Note: the PDK is modified. The flow below ran on IHP SG13G2 with a modified .lib file, in which the cells' delays, pin capacitances and power were randomly rescaled. The results are therefore not those of the original IHP SG13G2. The other PDK files (.lef, .gds, wire RC) are unchanged.

$ cat src/rtl/gray_pkg.sv
// Shared types and step codes for the Gray-sample receive path.
package gray_pkg;

    typedef enum logic [1:0] {
        INIT,
        TRACK,
        FAULT
    } state_e;

    localparam logic [1:0] STEP_HOLD = 2'b00;
    localparam logic [1:0] STEP_UP   = 2'b01;
    localparam logic [1:0] STEP_DOWN = 2'b11;
    localparam logic [1:0] STEP_BAD  = 2'b10;

endpackage

$ cat src/rtl/gray2bin.sv
// Combinational Gray-to-binary converter.
module gray2bin #(
    parameter int W = 4
) (
    input  logic [W-1:0] g,
    output logic [W-1:0] b
);

    // Each binary bit is the XOR of all Gray bits at or above it.
    for (genvar i = 0; i < W; i++) begin : g_bit
        assign b[i] = ^(g >> i);
    end

endmodule

$ cat src/rtl/gray_decoder_track.sv
// Gray sample decoder with step classification and wrap-around position.
module gray_decoder_track
    import gray_pkg::*;
#(
    parameter int W  = 4,
    parameter int PW = 8
) (
    input  logic          clk,
    input  logic          rst,
    input  logic          in_valid,
    output logic          in_ready,
    input  logic [W-1:0]  gray_in,
    input  logic          clear,
    output logic          out_valid,
    input  logic          out_ready,
    output logic [W-1:0]  bin_out,
    output logic [1:0]    step,
    output logic [PW-1:0] pos,
    output logic          fault
);

    localparam logic [W-1:0]  D_ONE  = W'(1);
    localparam logic [W-1:0]  D_NEG  = '1;
    localparam logic [PW-1:0] P_ONE  = PW'(1);

    state_e        state_q, state_d, eff_state;
    logic [W-1:0]  prev_q, prev_d;
    logic [PW-1:0] pos_q, pos_d;
    logic          ov_q, ov_d;
    logic [W-1:0]  bin_q, bin_d;
    logic [1:0]    step_q, step_d;
    logic [W-1:0]  bin_w;
    logic [W-1:0]  delta;
    logic          acc;

    gray2bin #(.W(W)) u_g2b (
        .g(gray_in),
        .b(bin_w)
    );

    assign in_ready  = !ov_q || out_ready;
    assign acc       = in_valid && in_ready;
    assign delta     = bin_w - prev_q;
    assign eff_state = clear ? INIT : state_q;

    always_comb begin
        state_d = eff_state;
        prev_d  = prev_q;
        pos_d   = pos_q;
        ov_d    = ov_q;
        bin_d   = bin_q;
        step_d  = step_q;
        if (acc) begin
            ov_d   = 1'b1;
            bin_d  = bin_w;
            step_d = STEP_BAD;
            unique case (eff_state)
                INIT: begin
                    prev_d  = bin_w;
                    state_d = TRACK;
                end
                TRACK: begin
                    prev_d = bin_w;
                    if (delta == '0) begin
                        step_d = STEP_HOLD;
                    end else if (delta == D_ONE) begin
                        step_d = STEP_UP;
                        pos_d  = pos_q + P_ONE;
                    end else if (delta == D_NEG) begin
                        step_d = STEP_DOWN;
                        pos_d  = pos_q - P_ONE;
                    end else begin
                        state_d = FAULT;
                    end
                end
                FAULT: state_d = FAULT;
                default: state_d = INIT;
            endcase
        end else if (out_ready) begin
            ov_d = 1'b0;
        end
    end

    always_ff @(posedge clk) begin
        if (rst) begin
            state_q <= INIT;
            prev_q  <= '0;
            pos_q   <= '0;
            ov_q    <= 1'b0;
            bin_q   <= '0;
            step_q  <= STEP_HOLD;
        end else begin
            state_q <= state_d;
            prev_q  <= prev_d;
            pos_q   <= pos_d;
            ov_q    <= ov_d;
            bin_q   <= bin_d;
            step_q  <= step_d;
        end
    end

    assign out_valid = ov_q;
    assign bin_out   = bin_q;
    assign step      = step_q;
    assign pos       = pos_q;
    assign fault     = (state_q == FAULT);

endmodule

$ cat config.mk
export PLATFORM = ihp-sg13g2
export DESIGN_NAME = gray_decoder_track
export DESIGN_NICKNAME = d
export VERILOG_FILES = /design/src/rtl/gray_pkg.sv /design/src/rtl/gray2bin.sv /design/src/rtl/gray_decoder_track.sv
export SDC_FILE = /design/constraint.sdc
export NUM_CORES = 1
export LEC_CHECK = 0
export ABC_AREA = 1
export BUFFER_PORTS_ARGS = -buffer_cell sg13g2_buf_2
export CAP_MARGIN = 15
export CORE_MARGIN = 24
export CORE_UTILIZATION = 40
export DETAILED_ROUTE_END_ITERATION = 8
export LIB_FILES = /design/modified/sg13g2_stdcell_typ_1p20V_25C.lib
export PLACE_DENSITY_LB_ADDON = 0.1
export SYNTH_ARGS = -nofsm -noshare
export SYNTH_HDL_FRONTEND = slang
export SYNTH_SLANG_ARGS = --single-unit
export TNS_END_PERCENT = 5
$ cat constraint.sdc
create_clock -name clk -period 1.7 [get_ports clk]
set_input_delay 0.34 -clock clk [delete_from_list [all_inputs] [get_ports clk]]
set_output_delay 0.34 -clock clk [all_outputs]
set_load 0.02 [all_outputs]
$ cat ihp-sg13g2_excerpts/config.mk
# Excerpt of ihp-sg13g2/config.mk
# The design's config.mk overrides what is set with ?=.
export DONT_USE_CELLS += \
sg13g2_lgcp_1 \
sg13g2_sighold \
sg13g2_slgcp_1 \
sg13g2_dfrbp_2
export IO_PLACER_V ?= Metal2
export IO_PLACER_H ?= Metal3
export MIN_ROUTING_LAYER    ?= Metal2
export MAX_ROUTING_LAYER    ?= Metal5
$ cat ihp-sg13g2_excerpts/tech.lef
# Excerpt of ihp-sg13g2/lef/sg13g2_tech.lef
LAYER Metal2
  TYPE ROUTING ;
  DIRECTION VERTICAL ;
  PITCH 0.48 ;
  WIDTH 0.20 ;
END Metal2
LAYER Metal3
  TYPE ROUTING ;
  DIRECTION HORIZONTAL ;
  PITCH 0.42 ;
  WIDTH 0.20 ;
END Metal3
LAYER Metal4
  TYPE ROUTING ;
  DIRECTION VERTICAL ;
  PITCH 0.48 ;
  WIDTH 0.20 ;
END Metal4
LAYER Metal5
  TYPE ROUTING ;
  DIRECTION HORIZONTAL ;
  PITCH 0.42 ;
  WIDTH 0.20 ;
END Metal5
# Excerpt of ihp-sg13g2/lef/sg13g2_stdcell.lef
SITE CoreSite
  CLASS CORE ;
  SIZE 0.48 BY 3.78 ;
END CoreSite
$ cat ihp-sg13g2_excerpts/setRC.tcl
# Excerpt of ihp-sg13g2/setRC.tcl
# Resistance in kohm and capacitance in pF, per um of wire. Final timing uses extracted values instead.
set_layer_rc -layer Metal2 -resistance 2.53519E-03 -capacitance 1.69121E-04
set_layer_rc -layer Metal3 -resistance 1.54329E-03 -capacitance 1.82832E-04
set_layer_rc -layer Metal4 -resistance 6.31424E-04 -capacitance 1.66454E-04
set_layer_rc -layer Metal5 -resistance 6.84051E-04 -capacitance 8.57431E-05
set_wire_rc -signal -resistance 2.07259E-03 -capacitance 1.73072E-04
set_wire_rc -clock -resistance 2.48603E-03 -capacitance 1.44812E-04
$ cat ihp-sg13g2_excerpts/modified/cells.lib
/* modified .lib (not the original values) */
/* Excerpt of the modified library that the flow read. Cells: for some kinds of gate, the type with
   the most total area after synthesis of run 1. Some cells of the worst setup path after layout of
   run 1 are included. Some of that path's arcs have their delay table, with only the index points
   near the path's slews and loads. Where several tables fit an arc's edges, the slowest sets its
   delay; tables that set no delay on this path are left out. Further tables are examples, with
   their first few index points only. Everything else is left out. */
/* /design/modified/sg13g2_stdcell_typ_1p20V_25C.lib (modified) */
library (sg13g2_stdcell_typ_1p20V_25C) {
  delay_model : table_lookup;
  capacitive_load_unit (1,pf);
  leakage_power_unit : "1pW";
  time_unit : "1ns";
  voltage_unit : "1V";
  nom_voltage : 1.2;
  power_lut_template (POWER_7x7ds1) {
    variable_1 : input_transition_time;
    variable_2 : total_output_net_capacitance;
  }
  lu_table_template (TIMING_DELAY_7x7ds1) {
    variable_1 : input_net_transition;
    variable_2 : total_output_net_capacitance;
  }
  power_lut_template (passive_POWER_7x1ds1) {
    variable_1 : input_transition_time;
  }
  cell (sg13g2_a21oi_1) {
    area : 9.072;
    cell_leakage_power : 62.9624;
    pin (Y) {
      direction : "output";
      function : "!((A1*A2)+B1)";
      max_capacitance : 0.3;
      timing () {
        related_pin : "A1";
        timing_sense : negative_unate;
        timing_type : combinational;
        cell_rise (TIMING_DELAY_7x7ds1) {
          index_1 ("0.0186, 0.0966");
          index_2 ("0.001, 0.0234, 0.039");
          values ( \
            "0.0544158, 0.207295, 0.311734", \
            "0.0842714, 0.244948, 0.349878" \
          );
        }
      }
    }
    pin (A1) {
      direction : "input";
      capacitance : 0.00334545;
    }
    pin (A2) {
      direction : "input";
      capacitance : 0.00338493;
    }
    pin (B1) {
      direction : "input";
      capacitance : 0.0031949;
    }
  }
  cell (sg13g2_buf_1) {
    area : 7.2576;
    cell_leakage_power : 79.4282;
    pin (X) {
      direction : "output";
      function : "A";
      max_capacitance : 0.3;
    }
    pin (A) {
      direction : "input";
      capacitance : 0.00208232;
    }
  }
  cell (sg13g2_buf_2) {
    area : 9.072;
    pin (X) {
      direction : "output";
      function : "A";
      max_capacitance : 0.6;
      timing () {
        related_pin : "A";
        timing_sense : positive_unate;
        timing_type : combinational;
        cell_rise (TIMING_DELAY_7x7ds1) {
          index_1 ("0.0186, 0.0966, 0.174");
          index_2 ("0.001, 0.0468");
          values ( \
            "0.0364444, 0.0820313", \
            "0.0607805, 0.10707", \
            "0.0765265, 0.123779" \
          );
        }
      }
    }
    pin (A) {
      direction : "input";
      capacitance : 0.00240972;
    }
  }
  cell (sg13g2_dfrbpq_1) {
    area : 48.9888;
    cell_leakage_power : 428.833;
    pin (Q) {
      direction : "output";
      function : "IQ";
      max_capacitance : 0.3;
      timing () {
        related_pin : "CLK";
        timing_sense : non_unate;
        timing_type : rising_edge;
        cell_rise (TIMING_DELAY_7x7ds1) {
          index_1 ("0.0186, 0.0966, 0.174");
          index_2 ("0.001, 0.0234");
          values ( \
            "0.137555, 0.194969", \
            "0.170617, 0.228538", \
            "0.193206, 0.25102" \
          );
        }
      }
    }
    pin (CLK) {
      direction : "input";
      capacitance : 0.00312974;
      internal_power () {
        rise_power (passive_POWER_7x1ds1) {
          index_1 ("0.0186, 0.0966");
          values ( \
            "0.0178958, 0.01727" \
          );
        }
      }
    }
    pin (D) {
      direction : "input";
      capacitance : 0.00160417;
    }
    pin (RESET_B) {
      direction : "input";
      capacitance : 0.00574793;
    }
    ff (IQ,IQN) {
      clear : "RESET_B'";
      clocked_on : "CLK";
      next_state : "D";
    }
  }
  cell (sg13g2_inv_1) {
    area : 5.4432;
    cell_leakage_power : 69.9336;
    pin (Y) {
      direction : "output";
      function : "!(A)";
      max_capacitance : 0.3;
      timing () {
        related_pin : "A";
        timing_sense : negative_unate;
        timing_type : combinational;
        cell_rise (TIMING_DELAY_7x7ds1) {
          index_1 ("0.0186, 0.0966");
          index_2 ("0.001, 0.0234, 0.039");
          values ( \
            "0.0129558, 0.053485, 0.0807263", \
            "0.025095, 0.0802488, 0.108575" \
          );
        }
      }
      internal_power () {
        related_pin : "A";
        rise_power (POWER_7x7ds1) {
          index_1 ("0.0186, 0.0966");
          index_2 ("0.001, 0.0234, 0.039");
          values ( \
            "0.00290009, 0.00372933, 0.00371793", \
            "0.00289923, 0.00326772, 0.00341414" \
          );
        }
      }
    }
    pin (A) {
      direction : "input";
      capacitance : 0.0026954;
    }
  }
  cell (sg13g2_nand2_1) {
    area : 7.2576;
    cell_leakage_power : 90.1826;
    pin (Y) {
      direction : "output";
      function : "!(A*B)";
      max_capacitance : 0.3;
    }
    pin (A) {
      direction : "input";
      capacitance : 0.00320338;
    }
    pin (B) {
      direction : "input";
      capacitance : 0.00330571;
    }
  }
  cell (sg13g2_nand3_1) {
    area : 9.072;
    pin (Y) {
      direction : "output";
      function : "!(A*B*C)";
      max_capacitance : 0.3;
      timing () {
        related_pin : "A";
        timing_sense : negative_unate;
        timing_type : combinational;
        cell_fall (TIMING_DELAY_7x7ds1) {
          index_1 ("0.0966, 0.174");
          index_2 ("0.001, 0.0234");
          values ( \
            "0.0666438, 0.208398", \
            "0.0822079, 0.242236" \
          );
        }
      }
    }
    pin (A) {
      direction : "input";
      capacitance : 0.00319654;
    }
    pin (B) {
      direction : "input";
      capacitance : 0.00334053;
    }
    pin (C) {
      direction : "input";
      capacitance : 0.00330688;
    }
  }
  cell (sg13g2_nor2_1) {
    area : 7.2576;
    cell_leakage_power : 92.0451;
    pin (Y) {
      direction : "output";
      function : "!(A+B)";
      max_capacitance : 0.3;
    }
    pin (A) {
      direction : "input";
      capacitance : 0.00334475;
    }
    pin (B) {
      direction : "input";
      capacitance : 0.00321097;
    }
  }
  cell (sg13g2_nor3_2) {
    area : 16.3296;
    pin (Y) {
      direction : "output";
      function : "!(A+B+C)";
      max_capacitance : 0.6;
      timing () {
        related_pin : "C";
        timing_sense : negative_unate;
        timing_type : combinational;
        cell_rise (TIMING_DELAY_7x7ds1) {
          index_1 ("0.0966, 0.174, 0.3294");
          index_2 ("0.001, 0.0468");
          values ( \
            "0.0597936, 0.243242", \
            "0.0720603, 0.269565", \
            "0.0889137, 0.320615" \
          );
        }
      }
    }
    pin (A) {
      direction : "input";
      capacitance : 0.00633566;
    }
    pin (B) {
      direction : "input";
      capacitance : 0.00632698;
    }
    pin (C) {
      direction : "input";
      capacitance : 0.00612904;
    }
  }
  cell (sg13g2_o21ai_1) {
    area : 9.072;
    cell_leakage_power : 134.238;
    pin (Y) {
      direction : "output";
      function : "!((A1+A2)*B1)";
      max_capacitance : 0.3;
      timing () {
        related_pin : "A1";
        timing_sense : negative_unate;
        timing_type : combinational;
        cell_fall (TIMING_DELAY_7x7ds1) {
          index_1 ("0.0186, 0.0966");
          index_2 ("0.001, 0.0234");
          values ( \
            "0.0291959, 0.0890719", \
            "0.0461237, 0.11123" \
          );
        }
      }
      internal_power () {
        related_pin : "B1";
        rise_power (POWER_7x7ds1) {
          index_1 ("0.0186, 0.0966");
          index_2 ("0.001, 0.0234");
          values ( \
            "0.00315884, 0.00411675", \
            "0.00287277, 0.00367651" \
          );
        }
      }
    }
    pin (A1) {
      direction : "input";
      capacitance : 0.00320297;
    }
    pin (A2) {
      direction : "input";
      capacitance : 0.00317357;
    }
    pin (B1) {
      direction : "input";
      capacitance : 0.00304915;
    }
  }
  cell (sg13g2_tiehi) {
    area : 7.2576;
    cell_leakage_power : 56.3241;
    pin (L_HI) {
      direction : "output";
      function : "1";
    }
  }
  cell (sg13g2_xnor2_1) {
    area : 14.5152;
    cell_leakage_power : 120.756;
    pin (Y) {
      direction : "output";
      function : "!(A^B)";
      max_capacitance : 0.3;
      timing () {
        related_pin : "B";
        timing_sense : positive_unate;
        timing_type : combinational;
        when : "A";
        cell_rise (TIMING_DELAY_7x7ds1) {
          index_1 ("0.0186, 0.0966");
          index_2 ("0.001, 0.0234, 0.039");
          values ( \
            "0.0564997, 0.111964, 0.147494", \
            "0.0832747, 0.139989, 0.17585" \
          );
        }
      }
      timing () {
        related_pin : "B";
        timing_sense : non_unate;
        timing_type : combinational;
        cell_rise (TIMING_DELAY_7x7ds1) {
          index_1 ("0.0186, 0.0966");
          index_2 ("0.001, 0.0234");
          values ( \
            "0.0391262, 0.149574", \
            "0.0626145, 0.179465" \
          );
        }
      }
    }
    pin (A) {
      direction : "input";
      capacitance : 0.00494718;
    }
    pin (B) {
      direction : "input";
      capacitance : 0.00447771;
    }
  }
}
Results with the modified .lib:
## Word-level counts from Yosys, hierarchy flattened

Cells that the tools add are included.

- Bits of input ports: 9
- Logic and storage cells: 43
- Bits in registers: 21
- Output and inout bits: 17

- Muxes and demuxes: 14
- $add $sub $neg: 3
- Equality and inequality tests: 5
- Reductions and logical operators: 14
- Bitwise logic cells: 1

Operators with widths:

| kind | count |
|---|---|
| 2-bit two-way mux | 8 |
| 8-bit two-way mux | 2 |
| 4-bit XOR reduction | 4 |
| 8-bit by 1-bit adder with 8-bit output, second input constant | 1 |
| 8-bit by 1-bit subtractor with 8-bit output, second input constant | 1 |
| 2-bit case mux with 3 select lines | 1 |
| 2-bit == test, second input constant | 2 |
| 4-bit by 1-bit == test with 1-bit output, second input constant | 1 |
| 4-bit == test, second input constant | 1 |
| 4-bit zero test | 1 |
| 4-bit AND reduction | 1 |
| 2-bit nonzero test | 2 |
| 4-bit subtractor | 1 |
| 1-bit two-way mux | 3 |
| 2-bit by 1-bit == test with 1-bit output, second input constant | 1 |
| 2-bit zero test | 1 |
| 2-bit AND reduction | 1 |
| 2-bit OR reduction | 1 |
| 1-bit logical AND | 1 |
| 1-bit zero test | 1 |
| 1-bit logical OR | 1 |
| 1-bit inverter | 1 |

## Longest topological paths before layout

Gate-level depths: netlist of run 1.

- Depth in word-level cells: 8
- Gate-level depth with buffers: 21
- Gate-level depth less buffers: 20

## Hierarchy

A second synthesis of run 1 with hierarchy kept.

- Cells, all modules: 184
- Area, all modules: 2434.9 µm²

By module, submodules not included:

| module | cells each | area an instance (µm²) | times used | sequential area each (µm²) |
|---|---|---|---|---|
| gray_decoder_track | 177 | 2367.8 | 1 | 1028.8 |
| gray2bin | 7 | 67.1 | 1 | 0.0 |

## Worst setup path after synthesis of run 1

No wires, ideal clock.

- Path type: input-to-reg
- Start point: input gray_in[3]
- End point: register pos_q[7] (netlist: pos[7])
- Required time: 1.601 ns
- Slack: -0.118 ns
- Library setup time: 0.099 ns
- Path buffers: 1
- Arrival time: 1.719 ns
- Cell stages on the path: 19
- Cell sequence: xnor2_1 xnor2_1 xnor2_1 nor2b_2 o21ai_1 o21ai_1 xnor2_1 nand4_1 buf_4 xnor2_1 o21ai_1 inv_1 o21ai_1 inv_1 o21ai_1 inv_1 o21ai_1 o21ai_1 inv_1

- Word-level cells in the longest chain between the ends: 5
- Elaborated cells between the ends (all ways): 12
- Those cells by class: 1 x add/sub; 2 x eq/ne; 1 x mux; 1 x bitwise; 7 x reduce/logical

Ends and longest elaborated chain:

| element | RTL line | RTL |
|---|---|---|
| start, declared | gray_decoder_track.sv:12 | `input logic [W-1:0] gray_in,` |
| 4-bit XOR reduction | gray2bin.sv:11 | `assign b[i] = ^(g >> i);` |
| 4-bit subtractor (*) | gray_decoder_track.sv:43 | `assign delta = bin_w - prev_q;` |
| 4-bit by 1-bit == test with 1-bit output (tied with other cells) | gray_decoder_track.sv:66 | `end else if (delta == D_ONE) begin` |
| 2-bit nonzero test (no line) / 1-bit inverter (equally long branches) | -- |  |
| 4-bit AND reduction (no line) | -- |  |
| end signal, assigned | gray_decoder_track.sv:95 | `pos_q <= pos_d;` |
| end, declared | gray_decoder_track.sv:28 | `logic [PW-1:0] pos_q, pos_d;` |

Mark *: on every way between the ends. The rest lies on a longest branch, timed or not.
A chain may end at the register's enable or synchronous reset.

## Worst setup path after layout of run 1

- Start point: input gray_in[3]
- End point: register pos_q[6] (netlist: pos[6])

The elaborated chain is that of the path after synthesis.

## The excerpt's cells in the synthesized netlist of run 1

Instances and area:

| library cell | count | area of all instances (µm²) |
|---|---|---|
| dfrbpq_1 | 21 | 1028.8 |
| o21ai_1 | 30 | 272.2 |
| inv_1 | 48 | 261.3 |
| xnor2_1 | 18 | 261.3 |
| nand2_1 | 17 | 123.4 |
| a21oi_1 | 12 | 108.9 |
| nor2_1 | 9 | 65.3 |
| buf_1 | 3 | 21.8 |
| nand3_1 | 2 | 18.1 |
| tiehi | 1 | 7.3 |
| types not in the excerpt (10) | 18 | 205.0 |
| total | 179 | 2373.2 |

## Worst setup path after layout of run 1, arc by arc

Loads are pin plus wire capacitance. Wire resistance can move a delay away from a plain table lookup.

- Path type: input-to-reg
- Input arrival: 0.3400 ns

Arc by arc:

| library cell | arc | edges | input wire delay (ns) | input slew (ns) | fanout | output load (pF) | cell delay (ns) | arrival at the output (ns) |
|---|---|---|---|---|---|---|---|---|
| buf_16 | A->X | fall->fall | 0.0002 | 0.0004 | 2 | 0.0084 | 0.0363 | 0.3764 |
| xnor2_1 | A->Y | fall->rise | 0.0001 | 0.0111 | 2 | 0.0094 | 0.0837 | 0.4602 |
| xnor2_1 | B->Y | rise->rise | 0.0001 | 0.0849 | 2 | 0.0099 | 0.1049 | 0.5652 |
| buf_2 | A->X | rise->rise | 0.0001 | 0.0946 | 3 | 0.0138 | 0.0730 | 0.6383 |
| xnor2_1 | B->Y | rise->rise | 0.0001 | 0.0266 | 2 | 0.0080 | 0.0767 | 0.7150 |
| o21ai_1 | A1->Y | rise->fall | 0.0001 | 0.0781 | 2 | 0.0086 | 0.0637 | 0.7788 |
| o21ai_1 | A2->Y | fall->rise | 0.0001 | 0.0451 | 1 | 0.0061 | 0.0661 | 0.8450 |
| xnor2_1 | A->Y | rise->rise | 0.0000 | 0.0607 | 3 | 0.0167 | 0.1354 | 0.9805 |
| nand3_1 | A->Y | rise->fall | 0.0003 | 0.1349 | 2 | 0.0122 | 0.1494 | 1.1302 |
| nor3_2 | C->Y | fall->rise | 0.0001 | 0.1285 | 2 | 0.0094 | 0.0994 | 1.2298 |
| o21ai_1 | A2->Y | rise->fall | 0.0000 | 0.0917 | 2 | 0.0073 | 0.0571 | 1.2870 |
| o21ai_1 | A2->Y | fall->rise | 0.0000 | 0.0401 | 2 | 0.0070 | 0.0690 | 1.3559 |
| o21ai_1 | A2->Y | rise->fall | 0.0001 | 0.0654 | 2 | 0.0072 | 0.0511 | 1.4071 |
| inv_1 | A->Y | fall->rise | 0.0000 | 0.0405 | 1 | 0.0041 | 0.0225 | 1.4296 |
| o21ai_1 | A2->Y | rise->fall | 0.0000 | 0.0178 | 3 | 0.0126 | 0.0552 | 1.4848 |
| o21ai_1 | A2->Y | fall->rise | 0.0002 | 0.0589 | 1 | 0.0073 | 0.0751 | 1.5600 |
| xnor2_1 | B->Y | rise->rise | 0.0001 | 0.0684 | 1 | 0.0068 | 0.0882 | 1.6483 |
| o21ai_1 | A2->Y | rise->fall | 0.0001 | 0.0744 | 1 | 0.0039 | 0.0437 | 1.6921 |
| inv_1 | A->Y | fall->rise | 0.0000 | 0.0306 | 1 | 0.0017 | 0.0162 | 1.7084 |

- Arrival time: 1.7084 ns
- Required time: 1.7240 ns
- Slack: 0.0157 ns

Results with the modified .lib:
==> results of run 1 <==
through the flow:
| stage | util | setup WS (ns) | cells | total power [uW] | cell area [um2] |
|---|---|---|---|---|---|
| 2_1_floorplan | - | -0.118 | 199 | 1370 | 2520 |
| 3_3_place_gp | 0.522 | 0.00681 | 243 | 1440 | 2880 |
| 3_5_place_dp | 0.522 | -0.0782 | 243 | 1450 | 2880 |
| 4_1_cts | 0.543 | 0.0346 | 251 | 1770 | 2990 |
| 5_1_grt | 0.555 | -0.100 | 252 | 1840 | 3060 |
| 6_report | 0.555 | 0.0157 | 252 | 1780 | 3060 |
final cells by class:
| type | instances | share of cell area |
|---|---|---|
| Sequential cell | 21 | 0.336 |
| Inverter | 48 | 0.0854 |
| Multi-Input combinational cell | 105 | 0.346 |
| Tie cell | 21 | 0.0498 |
| Clock buffer | 8 | 0.0379 |
| Timing Repair Buffer | 49 | 0.145 |
power by group through the flow:
stage          logic, uW  clock network [uW]  registers, uW
6_report             323                 307           1150
5_1_grt              355                 342           1150
4_1_cts              301                 318           1150
3_5_place_dp         298                   0           1160
3_3_place_gp         290                   0           1160
2_1_floorplan        206                   0           1160
sequential cells by signal (all words and copies together), names as in the netlist:
name / flops
state_q: 2
step: 2
bin_out: 4
pos: 8
prev_q: 4
out_valid: 1
worst reg2reg max path, delay by kind of cell (launching register included):
kind | cells | stage delay, ns
simple gates | 2 | 0.25
xor+xnor | 3 | 0.32
buf+inv | 3 | 0.08
flops | 1 | 0.14
compound gates | 8 | 0.49
repair_timing:
| item | CTS | global route |
|---|---|---|
| setup buffers | 0 | 1 |
| resized for setup | 0 | 7 |
| endpoints found under the setup margin | 0 | 9 |
| hold endpoints to repair | 0 | 0 |
final timing paths:
kind	from	endpoint	slack [ns]	cells past startpoint
hold reg to reg	bin_out[2]	bin_out[2]	0.25	2
setup reg to reg	prev_q[1]	pos[6]	0.34	16
setup / recovery	gray_in[3]	pos[6]	0.02	19
hold / removal	bin_out[2]	bin_out[2]	0.25	2
synth_stat cells:
master	instances
buf_4	1
inv_1	48
nand3b_1	1
nor3_1	3
nand4_1	2
nand2b_1	2
tiehi	1
a21o_1	4
dfrbpq_1	21
nand3_1	2
nor2_1	9
buf_1	3
nand2_1	17
nor2_2	1
a21oi_1	12
xor2_1	1
xnor2_1	18
a22oi_1	2
o21ai_1	30
nor2b_2	1
cell families (layout without fill, tap and decap cells):
family          count (synthesis)  count (layout)
buf+inv                        52             105
other cells                     1              21
simple gates                   38              38
compound gates                 48              48
flops                          21              21
xor+xnor                       19              19
routing by layer:
metal   vias to the layer above  track usage  wire (um)
Metal5                        -            0          0
Metal4                        0            0        120
Metal3                       18       0.0679       2060
Metal2                      519        0.104       2450
Metal1                      688            -          -
cell usage in the layout (no fill, tap or decap):
| cell type | n |
|---|---|
| buf_1 | 21 |
| dfrbpq_1 | 21 |
| buf_4 | 8 |
| nand3b_1 | 1 |
| xnor2_1 | 18 |
| nand3_1 | 2 |
| nand2_1 | 17 |
| nor2b_2 | 1 |
| inv_1 | 48 |
| o21ai_1 | 30 |
| a21o_1 | 4 |
| nand2b_1 | 2 |
| a22oi_1 | 2 |
| nor3_1 | 1 |
| nor2_1 | 9 |
| buf_2 | 27 |
| a21oi_2 | 1 |
| nor3_2 | 2 |
| tiehi | 21 |
| xor2_1 | 1 |
| buf_16 | 1 |
| nand4_1 | 2 |
| nor2_2 | 1 |
| a21oi_1 | 11 |
==> flow_summary.json, run 1 <==
{
  "power_frac_comb": 0.182,
  "synth_comb_area_leader": "compound AO/OA/AOI/OAI gates",
  "path_buf_inv": 4,
  "clk_path_buf_depth": 2,
  "slew_violations": 0,
  "clockPowerShare": 0.173,
  "drive_gt1_frac": 0.163,
  "io_pins": 26,
  "path_max_fanout": 3,
  "vdd_drop_max_mv": 3.67,
  "via_per_inst": 4.86,
  "synth_cells": 179,
  "worstHoldPathType": "flip-flop to flip-flop",
  "power_leakage_uw": 0.150,
  "grt_pass1_wl_mm": 7.40,
  "timing.final.crit_share": 0.991,
  "synth_top_area_share": 0.434,
  "grt_start_max_net_pins": 9,
  "clock.fmax_ghz": 0.594,
  "hold_buffers": 0,
  "fin_setup_tns_ns": 0,
  "rsz0062_at_grt": "true",
  "outcome": "finished, final reports clean",
  "wl_per_cell_um": 18.4,
  "fp-row-count": 19,
  "synthMuxAreaShare": 0,
  "synthToLayoutAreaGrowth_pct": 29.0,
  "hpwl_mm": 3.68,
  "critical_path_class": "input pin to flip-flop",
  "htreeDepth": 2,
  "tap_cells": 0,
  "p_int_uw": 1480,
  "worstMarginPinSlew_ns": 0.168,
  "seqPwrFrac": 0.645,
  "clk_latency_ns": 0.12,
  "ys_ff_latch": 21,
  "cts_tree": "done",
  "avgSynthCellArea_um2": 13.3,
  "p_switching_uw": 301,
  "yosys-top-cells-area": "dfrbpq_1 43%, o21ai_1 11%, inv_1 11%",
  "grt_pass1_vias": 1275,
  "yosysUniqueCellTypes": 20,
  "period_needed_ns": 1.68,
  "wl_mm": 4.63,
  "first_pass_iters": 4,
  "initial_utilization": 0.430,
  "grt_overflow_total": 0,
  "synth-simple-area-share": 0.131,
  "ant_nets": 0,
  "powerDensity_mw_per_mm2": 581,
  "startpoint_type": "input pin",
  "routabilityCongestion": 0.520,
  "antenna_found_initial": 0,
  "fin_nets": 260,
  "maxSlewHeadroom": 0.933,
  "cts_buffers": 5,
  "hold_viol": 0,
  "seq_area_mm2": 0.00103,
  "synth_top_area_cell": "dfrbpq_1",
  "crit_path_top_delay_cell": "nand3_1",
  "drt_iter0_markers": 82,
  "synth-compound-area-share": 0.191,
  "sw_frac_of_total": 0.169,
  "dieArea_mm2": 0.0156,
  "yosys_warnings": 1,
  "worstPathCellList": "buf_16 -> xnor2_1 -> xnor2_1 -> buf_2 -> xnor2_1 -> o21ai_1 -> o21ai_1 -> xnor2_1 -> nand3_1 -> nor3_2 -> o21ai_1 -> o21ai_1 -> o21ai_1 -> inv_1 -> o21ai_1 -> o21ai_1 -> xnor2_1 -> o21ai_1 -> inv_1",
  "drv_fanout": 0,
  "fin_worst_skew_ns": 0.00158,
  "setup_viol": 0,
  "numPortBuffers": 25,
  "slowest_delay_ns": 0.15,
  "via_count": 1225,
  "fillers": 348,
  "worstPathArrival_ns": 1.71,
  "required_ns": 1.72,
  "multi_input_area_mm2": 0.00106,
  "grt_usage": 0.0420,
  "core_area_mm2": 0.00552,
  "die_width_um": 125,
  "clock-root-buffer": "buf_4",
  "diodes": 0,
  "synth_xor_area_frac": 0.116,
  "clk_pin_slew_ns": 0.03,
  "crit_path_end_kind": "flip-flop",
  "fin_hold_ws_ns": 0.253,
  "path_delay_family": "XOR/XNOR gates",
  "syn_area_mm2": 0.00237,
  "clock_sinks": 21,
  "max_cap_violations": 0,
  "seq_area_frac_synth": 0.434,
  "crit_path_frequent_cell": "o21ai_1",
  "drcViolationCount": 0,
  "die_height_um": 125
}
Note: power is estimated with default switching activity, not from simulation.
==> run 2: changes to the inputs <==
--- a/config.mk
+++ b/config.mk
@@ -8,8 +8,9 @@
 export ABC_AREA = 1
 export BUFFER_PORTS_ARGS = -buffer_cell sg13g2_buf_2
 export CAP_MARGIN = 15
+export CORE_ASPECT_RATIO = 1.1
 export CORE_MARGIN = 24
-export CORE_UTILIZATION = 40
+export CORE_UTILIZATION = 50
 export DETAILED_ROUTE_END_ITERATION = 8
 export LIB_FILES = /design/modified/sg13g2_stdcell_typ_1p20V_25C.lib
 export PLACE_DENSITY_LB_ADDON = 0.1
Results with the modified .lib:
==> flow_summary.json, run 2 (synthesized netlist as in run 1, its figures left out) <==
{
  "dpl_cell_area_mm2": 0.00289,
  "rsz0062_at_grt": "true",
  "io_pins": 26,
  "multi_input_area_mm2": 0.00106,
  "antenna_found_initial": 0,
  "wl_per_cell_um": 18.5,
  "clk_latency_ns": 0.13,
  "worstMarginPinSlew_ns": 0.150,
  "min_from": "bin_out[1]",
  "outcome": "finished, violations left",
  "cts_tree": "done",
  "largest_reg_flops": 8,
  "grt_usage": 0.0503,
  "timing.final.crit_share": 1.01,
  "startpoint_type": "input pin",
  "clk_pin_slew_ns": 0.05,
  "final_common_cell": "inv_1",
  "clock_sinks": 21,
  "ant_nets": 0,
  "initial_utilization": 0.534,
  "slew_violations": 0,
  "critical_path_class": "input pin to flip-flop",
  "routabilityCongestion": 0.485,
  "final_cell_mix": "48 x inv_1, 34 x buf_2, 30 x o21ai_1, 22 x buf_1",
  "drcViolationCount": 0,
  "hold_buffers": 0,
  "die_width_um": 114,
  "reg2reg_from": "prev_q[1]",
  "seq_area_mm2": 0.00103,
  "clk_path_buf_depth": 2,
  "vdd_drop_max_mv": 8.59,
  "wl_mm": 4.71,
  "fp-row-count": 18,
  "htreeDepth": 2,
  "dieArea_mm2": 0.0137,
  "via_per_inst": 5.14,
  "grt_pass1_wl_mm": 7.57,
  "grt_start_max_net_pins": 9,
  "worst_slack_ns": -0.0172,
  "hold_viol": 0,
  "synthToLayoutAreaGrowth_pct": 27.0,
  "die_height_um": 120,
  "path_max_fanout": 4,
  "worstHoldPathType": "flip-flop to flip-flop",
  "r2r-end": "pos[6]",
  "violations": "negative setup slack",
  "design_area_mm2": 0.00301,
  "min_to": "bin_out[1]",
  "drt_iter0_markers": 126,
  "r2r_slack_ns": 0.29,
  "powerDensity_mw_per_mm2": 569,
  "period_needed_ns": 1.72,
  "cts_buffers": 5,
  "power_leakage_uw": 0.0927,
  "worstPathArrival_ns": 1.75,
  "fillers": 239,
  "fin_setup_tns_ns": -0.0172,
  "max_cap_violations": 0,
  "fin_worst_skew_ns": 0.00578,
  "clock.fmax_ghz": 0.582,
  "required_ns": 1.73,
  "worst_r2r_path_depth": 16,
  "grt_pass1_vias": 1319,
  "numPortBuffers": 25,
  "maxSlewHeadroom": 0.940,
  "clock-root-buffer": "buf_2",
  "crit_path_end_kind": "flip-flop",
  "drive_gt1_frac": 0.169,
  "tap_cells": 0,
  "whs_path_depth": 2,
  "hpwl_mm": 3.82,
  "p_total_uw": 1710,
  "first_pass_iters": 4,
  "grt_overflow_total": 0,
  "fin_nets": 262,
  "diodes": 0,
  "setup_viol": 1,
  "core_area_mm2": 0.00444,
  "drv_fanout": 0,
  "via_count": 1306
}
run 2: changes by cell type in the layout (fill, tap and decap cells not counted), moves of 2 or more:
cell     before  now
buf_2        27   34
nand2_2       0    2
buf_4         8    3
nand2_1      17   15
run 2: repair_timing:
item                                    4_1_cts  5_1_grt
gates resized for setup                       0        6
endpoints found under the setup margin        0       11
setup buffers                                 0        1
run 2: layout make-up:
type | instances | share of cell area
inverters | 48 | 0.0867
tie cells | 21 | 0.0506
flip-flops and latches | 21 | 0.341
repair buffers | 51 | 0.140
clock buffers | 8 | 0.0295
multi-input cells | 105 | 0.352
run 2: power by group:
group | internal [uW] | total, uW | switching (uW)
logic | 152 | 321 | 168
clock network | 132 | 251 | 119
registers | 1130 | 1140 | 9.08
total | 1420 | 1710 | 296
run 2: worst max path at each step:
stage | startpoint | end | slack, ns | depth (start not counted)
finish | gray_in[3] | pos[6] | -0.02 | 19
global route | gray_in[3] | pos[7] | -0.17 | 20
CTS | gray_in[3] | pos[7] | 0.004 | 22
detailed placement | gray_in[3] | pos[7] | -0.12 | 22
global placement | gray_in[3] | pos[7] | -0.007 | 20
floorplan | gray_in[3] | pos[7] | -0.12 | 19
run 2: per-stage QoR:
step,worst slack (ns),utilization,hold WS [ns],std cells
after global routing,-0.170,0.679,0.276,254
after CTS,0.00421,0.672,0.259,253
after detailed placement,-0.121,0.652,0.245,245
after global placement,-0.00710,0.652,0.242,245
final,-0.0172,0.679,0.253,254
after floorplan,-0.118,-,0.258,199
run 2: worst max-delay path: stages:
cell and delay (ns):
buf_2 0.04, xnor2_1 0.08, xnor2_1 0.10, xnor2_1 0.11
nor2b_2 0.06, o21ai_1 0.06, o21ai_1 0.07, xnor2_1 0.13
nand3_1 0.15, nor3_2 0.09, o21ai_1 0.07, o21ai_1 0.10
o21ai_1 0.06, inv_1 0.02, o21ai_1 0.05, o21ai_1 0.08
xnor2_1 0.08, o21ai_1 0.04, inv_1 0.02
run 2: metal layers:
metal | global-route usage | vias to the layer above | wire length [um] | share of wire
Metal5 | 0 | - | 0 | 0
Metal1 | - | 698 | - | -
Metal4 | 0.00280 | 0 | 211 | 0.045
Metal3 | 0.0750 | 45 | 1980 | 0.42
Metal2 | 0.130 | 563 | 2510 | 0.53
==> run 3: changes to the inputs <==
--- a/config.mk
+++ b/config.mk
@@ -5,7 +5,6 @@
 export SDC_FILE = /design/constraint.sdc
 export NUM_CORES = 1
 export LEC_CHECK = 0
-export ABC_AREA = 1
 export BUFFER_PORTS_ARGS = -buffer_cell sg13g2_buf_2
 export CAP_MARGIN = 15
 export CORE_ASPECT_RATIO = 1.1
Results with the modified .lib:
==> flow_summary.json, run 3 <==
{
  "outcome": "finished, final reports clean",
  "drt_iter0_markers": 200,
  "hold_viol": 0,
  "fin_nets": 252,
  "clock.fmax_ghz": 0.639,
  "synth_cells": 184,
  "maxSlewHeadroom": 0.915,
  "power_leakage_uw": 0.115,
  "yosysUniqueCellTypes": 29,
  "top_usage_layer": "Metal2",
  "hpwl_mm": 4.17,
  "dp_cells": 236,
  "fin_worst_skew_ns": 0.00310,
  "yosys_warnings": 1,
  "path_delay_family": "simple AND/OR/NAND/NOR gates",
  "r2r-end": "pos[1]",
  "yosys-top-cells-count": "21 x dfrbpq_1, 21 x nor2_1, 16 x a21oi_1",
  "timing.final.crit_share": 0.921,
  "hold_buffers": 0,
  "clock_sinks": 21,
  "min_from": "bin_out[0]",
  "die_height_um": 124,
  "synth_top_area_cell": "dfrbpq_1",
  "drcViolationCount": 0,
  "dieArea_mm2": 0.0146,
  "multi_input_area_mm2": 0.00144,
  "path_buf_inv": 3,
  "largest_reg_flops": 8,
  "initial_utilization": 0.532,
  "worstPathCellList": "buf_2 -> xnor2_1 -> buf_2 -> nand4_1 -> a21o_1 -> a21oi_1 -> nand4_1 -> buf_1 -> or3_1 -> a21oi_1",
  "routabilityCongestion": 0.502,
  "worstMarginPinSlew_ns": 0.213,
  "via_count": 1453,
  "grt_pass1_wl_mm": 8.55,
  "metal4_usage": 0.000318,
  "clk_path_buf_depth": 2,
  "use_metal3": 0.0847,
  "r2r_slack_ns": 0.25,
  "period_needed_ns": 1.57,
  "ys_ff_latch": 21,
  "cts_buffers": 5,
  "rsz0062_at_grt": "false",
  "seq_area_frac_synth": 0.390,
  "slowest_delay_ns": 0.17,
  "worst_r2r_path_depth": 9,
  "antenna_found_initial": 0,
  "synth_top_area_share": 0.390,
  "diodes": 0,
  "seq_area_mm2": 0.00103,
  "layoutNonFillerInstCount": 244,
  "wl_per_cell_um": 21.1,
  "setup_viol": 0,
  "cts_tree": "done",
  "ys.flop_type": "dfrbpq_1",
  "slew_violations": 0,
  "min_to": "bin_out[0]",
  "final_common_cell": "buf_2",
  "fp-row-count": 19,
  "io_pins": 26,
  "reg2reg_from": "prev_q[1]",
  "grt_overflow_total": 0,
  "max_cap_violations": 0,
  "worstHoldPathType": "flip-flop to flip-flop",
  "required_ns": 1.70,
  "path_max_fanout": 8,
  "syn_area_mm2": 0.00264,
  "clk_pin_slew_ns": 0.03,
  "core_area_mm2": 0.00496,
  "startpoint_type": "input pin",
  "avgSynthCellArea_um2": 14.3,
  "final_cell_mix": "26 x buf_2, 21 x nor2_1, 21 x dfrbpq_1, 21 x tiehi",
  "grt_pass1_vias": 1424,
  "grt_start_max_net_pins": 9,
  "grt_util_metal2": 0.125,
  "fin_setup_tns_ns": 0,
  "vdd_drop_max_mv": 5.73,
  "fillers": 285,
  "htreeDepth": 2,
  "drive_gt1_frac": 0.152,
  "worstPathArrival_ns": 1.56,
  "clock-root-buffer": "buf_4",
  "die_width_um": 117,
  "wl_mm": 5.15,
  "synthToLayoutAreaGrowth_pct": 18.6,
  "numPortBuffers": 25,
  "whs_path_depth": 2,
  "ant_nets": 0,
  "grt_usage": 0.0514,
  "crit_path_top_delay_cell": "or3_1",
  "crit_path_end_kind": "flip-flop",
  "tap_cells": 0,
  "via_per_inst": 5.95,
  "critical_path_class": "input pin to flip-flop",
  "first_pass_iters": 4,
  "clk_latency_ns": 0.12,
  "yosys-top-cells-area": "dfrbpq_1 39%, nor2_1 5.8%, a21oi_1 5.5%",
  "drv_fanout": 0,
  "powerDensity_mw_per_mm2": 537
}
==> run 3: changes by cell type in the layout (fill, tap and decap cells not counted), sizes merged, moves of 5 or more <==
cell and delta:
or3 +6, xnor2 -10, inv -41, buf -9, a22oi +6, o21ai -20, a21oi +6, nor2 +11
and2 +5, nor4 +6
==> run 3: per-layer routing <==
layer,vias up,wire length [um]
Metal2,653,2670
Metal4,0,143
Metal1,761,-
Metal3,39,2340
Metal5,-,0
==> run 3: worst max-delay path by stage <==
stage | start | to | cells after the start
6_report | gray_in[3] | pos[1] | 10
5_1_grt | gray_in[3] | pos[1] | 10
4_1_cts | gray_in[0] | pos[3] | 8
3_5_place_dp | gray_in[0] | pos[3] | 8
3_3_place_gp | gray_in[3] | pos[1] | 10
2_1_floorplan | gray_in[0] | pos[2] | 8
==> run 3: per-stage QoR <==
step                      total power (uW)  area [um2]  setup WS (ns)  hold slack, ns  utilization
after global placement                1370        3010         0.0411           0.258        0.607
after detailed placement              1380        3010         0.0160           0.268        0.607
after CTS                             1680        3130          0.138           0.277        0.630
after global routing                  1730        3130       0.000417           0.286        0.631
final                                 1680        3130          0.135           0.270        0.631
after floorplan                       1330        2790         0.0534           0.268            -
==> run 3: final cells by class <==
| type | instances | share of cell area |
|---|---|---|
| Timing Repair Buffer | 42 | 0.112 |
| Sequential cell | 21 | 0.329 |
| Multi-Input combinational cell | 145 | 0.461 |
| Clock buffer | 8 | 0.0371 |
| Tie cell | 21 | 0.0487 |
| Inverter | 7 | 0.0122 |
==> run 3: kinds of logic (layout without fill, tap and decap cells) <==
group | after synthesis | in the layout | synth area share
other cells | 1 | 21 | 0.00275
mux | 2 | 2 | 0.0137
buf+inv | 17 | 57 | 0.0612
simple gates | 89 | 89 | 0.302
xor+xnor | 12 | 12 | 0.0660
compound gates | 42 | 42 | 0.164
flops | 21 | 21 | 0.390
==> run 3: power breakdown <==
group,switching [uW],internal (uW)
Clock,123,186
Combinational,126,102
Sequential,13.3,1130
==> run 3: repair_timing <==
| action | 4_1_cts | 5_1_grt |
|---|---|---|
| setup endpoints to repair | 0 | 2 |
| resized for setup | 0 | 1 |
| setup buffers | 0 | 0 |
==> run 3: worst register-to-register path, delay by kind of cell, from the launching register on <==
kind	cells	stage delay, ns
AND/OR/NAND/NOR	3	0.43
AO/OA/AOI/OAI	3	0.40
buffers and inverters	3	0.30
flip-flops	1	0.19
